**config.mk**
```make
export PLATFORM = asap7
export DESIGN_NAME = slice_fcarry_cfg
export DESIGN_NICKNAME = d
export VERILOG_FILES = /design/src/rtl/slice_fcarry_cfg.sv
export SDC_FILE = /design/constraint.sdc
export NUM_CORES = 1
export LEC_CHECK = 0
export BUFFER_PORTS_ARGS = -buffer_cell BUFx3_ASAP7_75t_R
export CAP_MARGIN = 10
export CORE_ASPECT_RATIO = 1.1
export CORE_MARGIN = 2
export CORE_UTILIZATION = 46
export CORNER = BC
export DETAILED_ROUTE_END_ITERATION = 6
export GPL_TIMING_DRIVEN = 0
export HOLD_SLACK_MARGIN = 10.0
export PLACE_DENSITY_LB_ADDON = 0.1
export SLEW_MARGIN = 40
export SYNTH_ARGS = -nofsm -noshare
export SYNTH_HDL_FRONTEND = slang
export SYNTH_SLANG_ARGS = --single-unit
export TNS_END_PERCENT = 100
```
**constraint.sdc**
```tcl
# times in ps, capacitances in fF
create_clock -name clk -period 520 [get_ports clk]
set_input_delay 104 -clock clk [delete_from_list [all_inputs] [get_ports clk]]
set_output_delay 104 -clock clk [all_outputs]
set_load 5 [all_outputs]
```
**src/rtl/slice_fcarry_cfg.sv**
```systemverilog
// Logic slice with fracturable LUTs, a ripple carry chain and a serial configuration loader.
// Configuration is shifted into a shadow register and copied to the active register in one commit.
//
//   state     | meaning
//   ST_IDLE   | no load in progress; the first cfg_en bit starts a load
//   ST_LOAD   | shifting stream bits into the shadow register
//   ST_COMMIT | shadow copied to active, cfg_done raised on the same edge
module slice_fcarry_cfg #(
    parameter int LUT_INPUTS = 4,
    parameter int NUM_LUTS   = 4
) (
    input  logic                             clk,
    input  logic                             rst_n,
    input  logic                             cfg_en,
    input  logic                             cfg_in,
    input  logic                             cfg_abort,
    output logic                             cfg_out,
    output logic                             cfg_busy,
    output logic                             cfg_done,
    input  logic [NUM_LUTS*LUT_INPUTS-1:0]   lut_in,
    input  logic                             ci,
    input  logic                             reg_ce,
    output logic                             co,
    output logic [2*NUM_LUTS-1:0]            out
);
    localparam int K        = LUT_INPUTS;
    localparam int TT       = 2**K;
    localparam int FW       = TT + 1;
    localparam int RM_LSB   = NUM_LUTS*FW;
    localparam int CFG_BITS = NUM_LUTS*FW + NUM_LUTS + 1;
    localparam int CW       = $clog2(CFG_BITS+1);

    typedef enum logic [1:0] {
        ST_IDLE   = 2'd0,
        ST_LOAD   = 2'd1,
        ST_COMMIT = 2'd2
    } state_t;

    state_t                state_q, state_d;
    logic [CW-1:0]         cnt_q, cnt_d;
    logic [CFG_BITS-1:0]   shadow_q, shadow_d;
    logic [CFG_BITS-1:0]   active_q, active_d;
    logic                  done_q, done_d;
    logic [2*NUM_LUTS-1:0] oreg_q;
    logic [2*NUM_LUTS-1:0] comb_out;
    logic [NUM_LUTS:0]     carry;
    logic [NUM_LUTS-1:0]   reg_mode;
    logic                  use_cc;

    always_comb begin
        state_d  = state_q;
        cnt_d    = cnt_q;
        shadow_d = shadow_q;
        active_d = active_q;
        done_d   = 1'b0;
        case (state_q)
            ST_IDLE: begin
                if (cfg_en) begin
                    shadow_d = {cfg_in, shadow_q[CFG_BITS-1:1]};
                    cnt_d    = CW'(1);
                    state_d  = ST_LOAD;
                end
            end
            ST_LOAD: begin
                // abort wins over a simultaneous shift
                if (cfg_abort) begin
                    cnt_d   = '0;
                    state_d = ST_IDLE;
                end else if (cfg_en) begin
                    shadow_d = {cfg_in, shadow_q[CFG_BITS-1:1]};
                    cnt_d    = cnt_q + CW'(1);
                    if (cnt_q == CW'(CFG_BITS-1)) begin
                        state_d = ST_COMMIT;
                    end
                end
            end
            ST_COMMIT: begin
                active_d = shadow_q;
                done_d   = 1'b1;
                cnt_d    = '0;
                state_d  = ST_IDLE;
            end
            default: begin
                state_d = ST_IDLE;
                cnt_d   = '0;
            end
        endcase
    end

    always_ff @(posedge clk or negedge rst_n) begin
        if (!rst_n) begin
            state_q  <= ST_IDLE;
            cnt_q    <= '0;
            shadow_q <= '0;
            active_q <= '0;
            done_q   <= 1'b0;
        end else begin
            state_q  <= state_d;
            cnt_q    <= cnt_d;
            shadow_q <= shadow_d;
            active_q <= active_d;
            done_q   <= done_d;
        end
    end

    // output flops are independent of commits; only reg_ce moves them
    always_ff @(posedge clk or negedge rst_n) begin
        if (!rst_n) begin
            oreg_q <= '0;
        end else if (reg_ce) begin
            oreg_q <= comb_out;
        end
    end

    assign reg_mode = active_q[RM_LSB +: NUM_LUTS];
    assign use_cc   = active_q[CFG_BITS-1];
    assign carry[0] = ci;

    for (genvar i = 0; i < NUM_LUTS; i++) begin : g_lut
        logic [K-1:0]  addr;
        logic [TT-1:0] tt;
        logic          frac;
        logic          hi_bit;
        logic          lo_bit;
        logic          a_bit;
        logic          b_bit;

        assign addr   = lut_in[K*i +: K];
        assign tt     = active_q[FW*i +: TT];
        assign frac   = active_q[FW*i + TT];
        assign hi_bit = tt[{1'b1, addr[K-2:0]}];
        assign lo_bit = tt[{1'b0, addr[K-2:0]}];
        // lower half-LUT is propagate, upper half is generate
        assign carry[i+1] = lo_bit ? carry[i] : hi_bit;

        always_comb begin
            a_bit = tt[addr];
            b_bit = tt[addr];
            if (use_cc) begin
                a_bit = lo_bit ^ carry[i];
                b_bit = lo_bit;
            end else if (frac) begin
                a_bit = hi_bit;
                b_bit = lo_bit;
            end
        end

        assign comb_out[2*i +: 2] = {b_bit, a_bit};
        assign out[2*i +: 2]      = reg_mode[i] ? oreg_q[2*i +: 2] : {b_bit, a_bit};
    end

    assign co       = use_cc ? carry[NUM_LUTS] : ci;
    assign cfg_out  = shadow_q[0];
    assign cfg_busy = (state_q != ST_IDLE);
    assign cfg_done = done_q;

endmodule

```
# Word level (Yosys, flattened, before mapping)
# Cells that the tools add are included.
[classes]
mux = 62
shift = 0
order_cmp = 12
add_sub_neg = 1
mul = 0
n_reduce_logical = 6
eq_ne = 7
n_bitwise = 4
div = 0
[ops]
columns = ["cell", "n"]
rows = [
  ["2-to-1 mux 73 bit", 2],
  ["one-hot mux 73 bit (2 select lines)", 1],
  ["less-than comparator 4 x 5 -> 1 bit (second input constant)", 8],
  ["2-to-1 mux 1 bit", 34],
  ["binary-select mux 1 bit (select 3 bit)", 8],
  ["2-to-1 mux 7 bit", 3],
  ["less-than comparator 3 x 5 -> 1 bit (second input constant)", 4],
  ["binary-select mux 1 bit (select 4 bit)", 4],
  ["2-to-1 mux 2 bit", 8],
  ["one-hot mux 7 bit (2 select lines)", 1],
  ["adder 7 x 1 -> 7 bit (second input constant)", 1],
  ["== test 7 bit (second input constant)", 1],
  ["!= test 3 bit (second input constant)", 2],
  ["!= test 2 bit (second input constant)", 2],
  ["one-hot mux 2 bit (2 select lines)", 1],
  ["AND reduction 2 bit", 2],
  ["nonzero test 2 bit", 2],
  ["XOR 1 bit", 4],
  ["AND reduction 3 bit", 1],
  ["== test 2 x 1 -> 1 bit (second input constant)", 1],
  ["== test 2 bit (second input constant)", 1],
  ["zero test 2 bit", 1],
]
[totals]
mem_bits_rw = 0
mem_bits_ro = 0
out_inout_bits = 12
in_bits = 23
memories = 0
latchBits = 0
register_bits = 164

# Logic depth before layout (Yosys ltp)
# Gate-level depths: netlist of the first run.
[depth]
depth_word = 8
mapped_depth = 10
depth_no_buf = 8

# Worst setup path before layout of the first run
# OpenSTA, ideal clock, no wires.
[synth_timing]
path_kind = "in2out"
startpoint = "input lut_in[9]"
endpoint = "output out[4]"
setup_slack_ps = 131.2
stages = 9
arrival_time_ps = 284.8
required_ps = 416.0
n_path_buf = 3
path_cell_list = "BUFx4f > BUFx4f > OA211x2 > OR4x1 > BUFx3 > XOR2x2 > AND3x1 > OR2x2 > OA22x2"
[synth_via]
elab_chain_cells = 5
[synth_lines]
columns = ["item", "line", "text"]
rows = [
  ["start, declared", "20", "input logic [NUM_LUTS*LUT_INPUTS-1:0] lut_in,"],
  ["binary-select mux 1 bit (select 4 bit), or another cell as far along", "137", "a_bit = tt[addr];"],
  ["2-to-1 mux 1 bit (on tied branches)", "137, 131, 132", ""],
  ["2-to-1 mux 1 bit or XOR 1 bit (tied branches)", "142, 140", ""],
  ["2-to-1 mux 1 bit *", "139", "if (use_cc) begin"],
  ["2-to-1 mux 2 bit *", "149", "assign out[2*i +: 2] = reg_mode[i] ? oreg_q[2*i +: 2] : {b_bit, a_bit};"],
  ["end, declared", "24", "output logic [2*NUM_LUTS-1:0] out"],
]
# Every way passes the cells marked *; elsewhere a longest branch is shown, timed or not. The select of a mux whose other input is x is not followed.

# Worst setup path after layout of the first run
[layout_timing]
startpoint = "input lut_in[8]"
endpoint = "output out[4]"
# Same word-level chain as after synthesis.

==> results of run 1 <==
==> worst max-delay path, delay by kind of cell <==
family | cells | cell delay [ps]
AOI/OAI and AO/OA | 2 | 42
xor gates and xnor gates | 1 | 26
buffers and inverters | 4 | 59
and+or+nand+nor | 4 | 77
==> layer usage <==
| layer | routed length [µm] | vias up |
|---|---|---|
| M3 | 1143 | 311 |
| M7 | 0 | - |
| M2 | 935 | 4508 |
| M4 | 135 | 42 |
| M1 | - | 2953 |
| M6 | 0 | 0 |
| M5 | 41 | 0 |
==> cells in the mapped netlist (all sizes together) <==
master | n | share of area (%)
DFFASRHQN | 164 | 52
AND3 | 123 | 9.0
AOI21 | 113 | 11
NAND2 | 87 | 6.3
INV | 67 | 2.4
OA21 | 63 | 5.4
BUF | 60 | 3.9
OA211 | 25 | 2.4
AO21 | 22 | 1.6
NOR2 | 13 | 0.95
OR3 | 11 | 0.80
AND2 | 7 | 0.51
OAI21 | 7 | 0.68
OR4 | 6 | 0.51
OR2 | 5 | 0.36
XNOR2 | 4 | 0.55
AND4 | 2 | 0.17
AO32 | 2 | 0.19
OA22 | 2 | 0.24
AO221 | 1 | 0.12
AO22 | 1 | 0.11
AO33 | 1 | 0.12
AOI211 | 1 | 0.15
AOI221 | 1 | 0.17
NAND3 | 1 | 0.13
OA221 | 1 | 0.19
TIEHI | 1 | 0.036
XOR2 | 1 | 0.13
==> final timing paths <==
| kind | startpoint | endpoint | slack, ps | cells past startpoint |
|---|---|---|---|---|
| setup / recovery | lut_in[8] | out[4] | 105 | 11 |
| max in group asynchronous | rst_n | active_q[63]$_DFFE_PN0P_ | 402 | 3 |
| min in group clk | active_q[61]$_DFFE_PN0P_ | active_q[61]$_DFFE_PN0P_ | 39 | 1 |
| hold / removal | rst_n | oreg_q[5]$_DFFE_PN0P_ | 36 | 1 |
| hold reg to reg | active_q[61]$_DFFE_PN0P_ | active_q[61]$_DFFE_PN0P_ | 39 | 1 |
| setup reg to reg | active_q[39]$_DFFE_PN0P_ | oreg_q[4]$_DFFE_PN0P_ | 293 | 9 |
==> cell families (layout without fill, tap and decap cells) <==
logic type | after synthesis | in the layout
xor gates and xnor gates | 5 | 5
buffers and inverters | 127 | 190
AOI/OAI and AO/OA | 240 | 240
other | 1 | 164
DFF | 164 | 164
and+or+nand+nor | 255 | 255
==> where the power goes <==
| group | internal, mW | leakage [nW] | switching (mW) |
|---|---|---|---|
| clock | 0.254 | 4.90 | 0.191 |
| sequential | 0.376 | 18.7 | 0.0272 |
| combinational | 0.0614 | 50.0 | 0.0948 |
==> registers in the layout (all words and copies together) (netlist names) <==
name	count
cnt_q	7
shadow_q	73
cfg_done	1
active_q	73
state_q	2
oreg_q	8
==> cell type report <==
cell class / count / area share (%)
Buffer: 60 / 3.333
Clock buffer: 24 / 3.302
Clock inverter: 8 / 0.5434
Inverter: 67 / 2.100
Multi-Input combinational cell: 500 / 35.95
Sequential cell: 164 / 44.56
Tap cell: 124 / 2.591
Tie cell: 164 / 5.141
Timing Repair Buffer: 31 / 2.487
==> per-stage QoR <==
step	setup slack, ps	hold slack (ps)	util (%)
after floorplan	131.2	37.59	-
after global placement	104.2	39.14	51.86
after detailed placement	105.3	39.56	52.26
after CTS	104.6	33.88	54.35
after global routing	99.44	33.22	54.35
final	104.8	35.51	54.35
==> impl_metrics.csv, run 1 <==
group,metric,value,unit
run_status,status,"finished, final reports clean",
detailed_routing,wirelength,2.256,mm
detailed_routing,wire_per_inst,1.975,µm
finish,most-common-layout-cells,"164 x DFFASRHQNx1, 164 x TIEHIx1, 123 x AND3x1",
yosys,synth.avg_cell_area,0.1515,µm²
worst_setup_path,crit_arrival,311,ps
finish,final_net_count,1028,
flow_run,maxCapViolCount,0,
sta,timing.final.max_slew_violations,0,
sta,report.final.setup_viol,0,
finish,multi_input_comb_area,50.16,µm²
worst_setup_path,cp_cell_sequence,"BUFx3 > INVx1 > AND2x2 > OA211x2 > OR4x1 > BUFx3 > XOR2x2 > AND3x1 > OR2x2 > OA22x2 > BUFx3",
sta,fmaxAchievable,2409,MHz
yosys,synth.distinct_cells,33,
sta,final_hold_viol_count,0,
yosys,summed_instance_area_of_the_synthesized_netlist,120.0,µm²
placed_design,port_buffers,28,
floorplan,floorplan.io_pins,35,
yosys,synth_compound_area_share,22.38,%
yosys,synth_cells,792,
clock_tree,clock_pin_slew_reported_for_the_worst_setup_and_hold_paths_after_clock_tree_synthesis,12,ps
finish,syn2layout_area_growth,16.32,%
floorplan,floorplan.initialDensity,46.72,%
clock_tree,post-cts-setup-buffer-count,0,
sta,finalWorstPathRequiredPeriod,415.2,ps
floorplan,fp.coreArea,256.7,µm²
grt,grt_pass1_vias,6966,
grt,global_route.usage.m2,16.13,%
finish,final_layout_size_suffix_gt1_share,22.79,%
yosys,yosysWarnings,1,
floorplan,dieWidth,19.40,µm
power_and_ir_drop,leakage,73.63,nW
finish,regArea,62.17,µm²
yosys,synth-xor-area-share,0.6807,%
yosys,seq_area_frac_synth,51.83,%
power_and_ir_drop,design_power_total,1.004,mW
clock_tree,insertion_delay,63,ps
clock_tree,clock_sinks,164,
grt,grt_overflow_total,0,
worst_setup_path,worst_path_max_delay_cell,"OR4x1",
finish,fin_area,139.5,µm²
sta,actual_transition_at_the_worst_max_transition_pin,129.9,ps
placed_design,place.detailed.hpwl,1.661,mm
floorplan,rows,62,
finish,instances_no_fill,1142,
sta,max_slew_margin,59.40,%
floorplan,floorplan.die_area,406.1,µm²
clock_tree,cts_hold_repair.buffers,0,
grt,grt_first_pass_wirelength,3.635,mm
clock_tree,numCtsBuffers,17,
placed_design,placed_area,134.2,µm²
clock_tree,cts_resized,0,
clock_tree,max-clock-path-buffers,2,
detailed_routing,route.antenna.remaining_nets,0,
yosys,yosys.area_share.simple,18.76,%
power_and_ir_drop,worst_ir_drop_vdd,3220,µV
finish,antenna_cells_inserted,0,
grt,top_usage_layer,"M2",
worst_setup_path,worstSetupEndpointType,"primary output",
sta,layout_worst_path_cycle_share,79.84,%
sta,fin_worst_skew,4.029,ps
finish,filler_cell_count,1427,
floorplan,die_h,20.94,µm
worst_setup_path,crit_start_category,"input port",
power_and_ir_drop,powerDensity,7198,mW/mm²
worst_setup_path,cpMostUsedCell,"BUFx3",
yosys,post_synth_fa_ha_maj_area_fraction,0,%
clock_tree,clock_tree.htree_level_count,4,
grt,grt_util_all_layers,6.832,%
detailed_routing,detail_route.first_pass.iterations,4,
detailed_routing,post-route-drc-count,0,
sta,grt_setup_unrepaired,"no",
grt,groute.layer.m4.usage,1.657,%
worst_hold_path,hold_path.class,"in -> async",
yosys,dominant_combinational_cell_family_by_area_after_synthesis,"compound AO/OA/AOI/OAI gates",
clock_tree,cts_tree,"done",
worst_setup_path,crit_type,"in -> out",
placed_design,replace_congestion,0.5438,
yosys,postSynthRegisterBits,164,
placed_design,place.detailed.instances,1110,
worst_setup_path,cp_data_required_time,416,ps
grt,maximum_number_of_pins_on_one_net_before_global_route_repair,59,
clock_tree,clk_root_buffer_cell,"BUFx4",
sta,fin_setup_tns,0,ps
worst_setup_path,crit_fanout,7,
detailed_routing,vias,7814,
detailed_routing,drt-vias-per-instance,6.842,
worst_setup_path,critical_path.max_stage_delay,27,ps
detailed_routing,first_iter_violations,229,
grt,grtUsagem3,13.94,%
No activity file was read; power rests on OpenSTA's default activity.
==> run 2, diff against run 1 <==
- ABC_AREA: unset -> 1
- clock period: 520 -> 370 ps (I/O delays scaled with it)
==> run 2 against run 1 <==
Critical path depth did not move. Via count fell by 4.0%. Global-route usage fell by 0.11 points. Sequential cell count did not move. Clock-buffer cell count decreased by 3. Critical endpoint is now out[6]. Largest cell class unchanged. Area after synthesis decreased by 0.38%. Clock skew is 0.050 ps higher. Combinational power rose to 4.0 times the previous value. First-iteration DRC count is 29% lower. Setup slack got worse by 79 ps. Highest routed layer unchanged.
==> impl_metrics.csv, run 2 <==
group,metric,value,unit
worst_setup_path,crit_path_leading_delay_family,"compound AO/OA/AOI/OAI gates",
sta,actual_transition_at_the_worst_max_transition_pin,131.4,ps
yosys,yosysWarnings,1,
worst_setup_path,crit_type,"reg -> out",
worst_setup_path,regToRegStartpoint,"state_q[0]$_DFFE_PN0P_",
floorplan,floorplan.io_pins,35,
worst_setup_path,cp-startpoint,"active_q[17]$_DFFE_PN0P_",
worst_setup_path,cp_cell_sequence,"NAND2x2 > AND3x1 > OAI21x1 > NAND2x2 > NOR2x2 > AOI21x1 > OAI21x1 > AOI21x1 > AOI21x1 > AOI21x1 > BUFx3",
detailed_routing,drt-vias-per-instance,6.413,
flow_run,maxCapViolCount,0,
floorplan,rows,62,
detailed_routing,vias,7503,
detailed_routing,post-route-drc-count,0,
yosys,synthMostInstantiatedCell,"DFFASRHQNx1",
detailed_routing,route.m4.wl,148,µm
grt,maximum_number_of_pins_on_one_net_before_global_route_repair,63,
worst_setup_path,crit_fanout,4,
worst_setup_path,crit_buf_inv,1,
clock_tree,cts_resized,0,
floorplan,die_h,20.90,µm
clock_tree,clock_sinks,164,
sta,layout_worst_path_cycle_share,93.13,%
grt,grt_overflow_total,0,
detailed_routing,route.antenna.remaining_nets,0,
yosys,seq_area_frac_synth,52.03,%
yosys,synth.avg_cell_area,0.1459,µm²
power_and_ir_drop,worst_ir_drop_vdd,5468,µV
clock_tree,clock_pin_slew_reported_for_the_worst_setup_and_hold_paths_after_clock_tree_synthesis,13,ps
yosys,asyncSetResetFlopFracSynth,100.0,%
run_status,status,"finished, final reports clean",
worst_setup_path,crit_arrival,271,ps
detailed_routing,wire_per_inst,1.833,µm
worst_setup_path,ff2ff_path_depth,6,
sta,timing.final.max_slew_violations,0,
sta,report.final.setup_viol,0,
grt,grt_util_all_layers,6.718,%
worst_setup_path,path_depth,11,
clock_tree,insertion_delay,64,ps
placed_design,port_buffers,29,
detailed_routing,wirelength_m2,906,µm
clock_tree,max-clock-path-buffers,2,
floorplan,floorplan.initialDensity,46.71,%
sta,hold_slack_final,19.66,ps
sta,final_hold_viol_count,0,
worst_setup_path,cp_data_required_time,296,ps
detailed_routing,wirelength,2.145,mm
finish,final_layout_size_suffix_gt1_share,20.55,%
clock_tree,clock_tree.htree_level_count,4,
grt,grt_pass1_vias,6737,
detailed_routing,detail_route.first_pass.iterations,3,
power_and_ir_drop,powerDensity,15240,mW/mm²
clock_tree,cts_tree,"done",
sta,fmaxAchievable,2902,MHz
placed_design,replace_congestion,0.5339,
finish,final_net_count,1056,
finish,top_regs,"active_q x73, shadow_q x73, oreg_q x8",
grt,grt_first_pass_wirelength,3.508,mm
worst_setup_path,crit_start_category,"register",
sta,fin_worst_skew,4.079,ps
yosys,yosys.area.top_type,"DFFASRHQNx1",
floorplan,floorplan.die_area,404.8,µm²
worst_setup_path,critical_path.max_stage_delay,50,ps
finish,syn2layout_area_growth,16.37,%
worst_hold_path,hold_path.class,"in -> async",
floorplan,dieWidth,19.37,µm
sta,max_slew_margin,58.93,%
sta,fin_setup_tns,0,ps
sta,grt_setup_unrepaired,"no",
yosys,synth_common_cells,"164 x DFFASRHQNx1, 138 x AO21x1, 124 x NOR2x1",
power_and_ir_drop,leakage,64.16,nW
floorplan,fp.coreArea,255.8,µm²
worst_setup_path,cpMostUsedCell,"AOI21x1",
finish,fin_area,139.1,µm²
clock_tree,clk_root_buffer_cell,"BUFx4",
finish,antenna_cells_inserted,0,
worst_setup_path,worstSetupEndpointType,"primary output",
placed_design,place.detailed.hpwl,1.542,mm
yosys,postSynthRegisterBits,164,
sta,finalWorstPathRequiredPeriod,344.6,ps
yosys,synth.distinct_cells,32,
worst_setup_path,worst_path_max_delay_cell,"DFFASRHQNx1",
clock_tree,numCtsBuffers,17,
yosys,post_synth_main_area_contributors,"DFFASRHQNx1 52%, AO21x1 10%, NOR2x1 9.1%",
placed_design,placed_area,133.5,µm²
yosys,postSynth.topFlopCell,"DFFASRHQNx1",
detailed_routing,first_iter_violations,162,
finish,most-common-layout-cells,"164 x DFFASRHQNx1, 164 x TIEHIx1, 138 x AO21x1",
yosys,synth.top_cell.area_share,52.03,%
yosys,synth_cells,819,
yosys,summed_instance_area_of_the_synthesized_netlist,119.5,µm²
detailed_routing,dr_wl_m3,1.051,mm
-- run 2: cell count changes in the layout (fill, tap and decap cells not counted), moves of 28 or more --
| cell | change |
|---|---|
| INVx1 | +28 |
| AOI21x1 | -58 |
| NOR2x1 | +111 |
| AND3x1 | -117 |
| AO21x1 | +117 |
| AND2x2 | +30 |
| NAND2x1 | -33 |
-- run 2: timing repair --
action,4_1_cts,5_1_grt
hold endpoints to repair,4,0
setup buffers,0,0
hold buffers,1,0
-- run 2: layout make-up --
class / count / area [µm²]
Buffer: 41 / 3.383
Timing Repair Buffer: 32 / 3.310
Inverter: 102 / 4.753
Multi-Input combinational cell: 511 / 49.15
Tap cell: 124 / 3.616
Fill cell: 1406 / 116.8
Tie cell: 164 / 7.173
Clock inverter: 11 / 1.268
Clock buffer: 21 / 4.243
Sequential cell: 164 / 62.17
-- run 2: power breakdown --
part | internal (mW) | total (mW) | switching (mW)
logic | 0.285 | 0.630 | 0.346
clock network | 0.342 | 0.619 | 0.277
registers | 0.752 | 0.870 | 0.118
-- run 2: cells by family (layout without fill, tap and decap cells) --
group | Yosys count | in the layout | share of synthesized area, %
compound gates | 275 | 275 | 23.17
xor+xnor | 1 | 1 | 0.1342
buf+inv | 143 | 207 | 6.808
flops | 164 | 164 | 52.03
other cells | 1 | 164 | 0.03660
simple gates | 235 | 235 | 17.83
-- run 2: worst paths after layout --
kind | endpoint | slack (ps)
setup reg to reg | shadow_q[21]$_DFFE_PN0P_ | 157
hold / removal | active_q[5]$_DFFE_PN0P_ | 20
setup / recovery | out[6] | 25
min in group clk | shadow_q[72]$_DFFE_PN0P_ | 23
hold reg to reg | active_q[22]$_DFFE_PN0P_ | 39
max in group asynchronous | active_q[41]$_DFFE_PN0P_ | 251
-- run 2: stage by stage --
stage / instances / power (mW) / setup WS [ps] / util (%)
CTS: 1170 / 2.131 / 22.05 / 54.36
global route: 1170 / 2.193 / 12.34 / 54.36
floorplan: 982 / 1.409 / 63.13 / -
detailed placement: 1137 / 1.512 / 33.63 / 52.18
global placement: 1135 / 1.508 / 33.43 / 51.90
finish: 1170 / 2.119 / 25.42 / 54.36
-- run 2: layer usage --
layer  track usage, %  up-vias  share of wire [%]
M1                  -     2884                  -
M2              16.59     4307                 42
M3              13.04      274                 49
M4              1.758       38                6.9
M5              1.543        0                1.8
M6                  0        0                  0
M7                  0        -                  0
==> run 3, diff against run 2 <==
- PLACE_DENSITY: unset -> 0.67
- PLACE_DENSITY_LB_ADDON: 0.1 -> unset
==> run 3 against run 2 <==
Wire length shrank 1.9%. Core utilization shrank 0.35 points. Register-to-register slack about the same. First-iteration DRC count down 19%. Critical path depth is the same. Worst hold slack worse by 4.3 ps. Setup slack lost 0.61 ps. Maximum frequency is 0.18% lower. Largest power group unchanged.
==> impl_metrics.csv, run 3 (synthesis results as in run 2) <==
group,metric,value,unit
grt,grt_first_pass_wirelength,3.426,mm
grt,grt_util_all_layers,6.507,%
sta,fin_setup_tns,0,ps
finish,filler_cell_count,1360,
sta,timing.final.max_slew_violations,0,
detailed_routing,route.m4.wl,149,µm
sta,final_hold_viol_count,0,
floorplan,floorplan.die_area,404.8,µm²
sta,max_slew_margin,68.13,%
placed_design,place.detailed.hpwl,1.527,mm
power_and_ir_drop,powerDensity,14970,mW/mm²
worst_setup_path,crit_start_category,"register",
detailed_routing,first_iter_violations,132,
clock_tree,max-clock-path-buffers,2,
worst_setup_path,worstSetupEndpointType,"primary output",
sta,grt_setup_unrepaired,"no",
placed_design,replace_congestion,0.5521,
finish,instances_no_fill,1167,
sta,report.final.setup_viol,0,
detailed_routing,wirelength,2.105,mm
power_and_ir_drop,leakage,63.48,nW
sta,hold_slack_final,15.34,ps
clock_tree,clock_sinks,164,
detailed_routing,route.antenna.remaining_nets,0,
sta,actual_transition_at_the_worst_max_transition_pin,102.0,ps
detailed_routing,wirelength_m2,853,µm
finish,final_layout_size_suffix_gt1_share,20.33,%
clock_tree,post-cts-setup-buffer-count,0,
clock_tree,clk_root_buffer_cell,"BUFx4",
floorplan,fp.coreArea,255.8,µm²
power_and_ir_drop,worst_ir_drop_vdd,5184,µV
finish,top_regs,"active_q x73, shadow_q x73, oreg_q x8",
floorplan,floorplan.initialDensity,46.71,%
worst_setup_path,crit_type,"reg -> out",
worst_setup_path,cp-startpoint,"active_q[17]$_DFFE_PN0P_",
clock_tree,cts_hold_repair.buffers,0,
worst_setup_path,crit_arrival,271,ps
detailed_routing,detail_route.first_pass.iterations,4,
run_status,status,"finished, final reports clean",
clock_tree,clock_tree.htree_level_count,4,
finish,antenna_cells_inserted,0,
clock_tree,cts_tree,"done",
grt,grt_overflow_total,0,
worst_setup_path,ff2ff_path_depth,6,
finish,most-common-layout-cells,"164 x DFFASRHQNx1, 164 x TIEHIx1, 138 x AO21x1",
sta,finalWorstPathRequiredPeriod,345.2,ps
detailed_routing,vias,7518,
power_and_ir_drop,design_power_total,2.068,mW
finish,fin_util,54.01,%
finish,syn2layout_area_growth,15.62,%
floorplan,die_h,20.90,µm
grt,grt_pass1_vias,6750,
sta,fmaxAchievable,2897,MHz
flow_run,maxCapViolCount,0,
floorplan,dieWidth,19.37,µm
placed_design,place.detailed.instances,1137,
detailed_routing,dr_wl_m3,1.055,mm
clock_tree,clock_pin_slew_reported_for_the_worst_setup_and_hold_paths_after_clock_tree_synthesis,12,ps
floorplan,rows,62,
placed_design,port_buffers,29,
finish,final_net_count,1055,
detailed_routing,post-route-drc-count,0,
worst_hold_path,hold_path.class,"in -> async",
detailed_routing,wire_per_inst,1.804,µm
sta,fin_worst_skew,4.196,ps
worst_setup_path,crit_fanout,4,
sta,layout_worst_path_cycle_share,93.29,%
worst_setup_path,regToRegStartpoint,"state_q[0]$_DFFE_PN0P_",
clock_tree,insertion_delay,64,ps
worst_setup_path,cp_data_required_time,296,ps
detailed_routing,drt-vias-per-instance,6.442,
clock_tree,cts_resized,0,
clock_tree,numCtsBuffers,17,
grt,maximum_number_of_pins_on_one_net_before_global_route_repair,65,
floorplan,floorplan.io_pins,35,
run 3: cell count changes in the layout (fill, tap and decap cells not counted), sizes merged:
cell and change:
BUF +1, CKINVDC -1, INV -3
run 3: metrics by stage:
step                setup WS [ps]  cell area [µm²]
floorplan                   63.13            126.6
global placement            33.65            132.8
detailed placement          33.68            133.5
CTS                         22.21            138.2
global route                12.32            138.2
finish                      24.81            138.2
run 3: report_power, final:
part,internal [mW],total (mW),switching [mW],leakage (nW)
clock network,0.311,0.565,0.254,4.22
registers,0.752,0.872,0.120,17.8
logic,0.285,0.631,0.346,41.5
run 3: worst max-delay path, cell delays in order, from the launching register on:
cell and delay [ps]:
DFFASRHQNx1 50, NAND2x2 13, AND3x1 20, OAI21x1 12, NAND2x2 19, NOR2x2 12
AOI21x1 15, OAI21x1 10, AOI21x1 14, AOI21x1 13, AOI21x1 10, BUFx3 17
run 3: cell type report:
cell class / count / area [µm²] / area share (%)
buffer: 41 / 3.383 / 2.448
clock buffer: 23 / 4.068 / 2.944
clock inverter: 7 / 0.6124 / 0.4432
inverter: 102 / 4.753 / 3.440
multi-input combinational: 511 / 49.15 / 35.57
sequential: 164 / 62.17 / 45.00
tap: 124 / 3.616 / 2.617
tie: 164 / 7.173 / 5.192
timing repair buffer: 31 / 3.237 / 2.343
run 3: path summary, 6_finish.rpt:
path                                                  to  slack, ps
worst max-delay path                              out[6]         25
worst min-delay path             active_q[5]$_DFFE_PN0P_         15
worst max register to register  shadow_q[21]$_DFFE_PN0P_        157
worst min register to register  active_q[46]$_DFFE_PN0P_         39
max in group asynchronous       active_q[47]$_DFFE_PN0P_        238
min in group clk                shadow_q[72]$_DFFE_PN0P_         24
run 3: metal layers:
layer  global-route usage, %  share of wire [%]
M7                         0                  0
M6                         0                  0
M5                     1.612                2.2
M4                     1.457                7.1
M3                     13.00                 50
M2                     15.73                 41
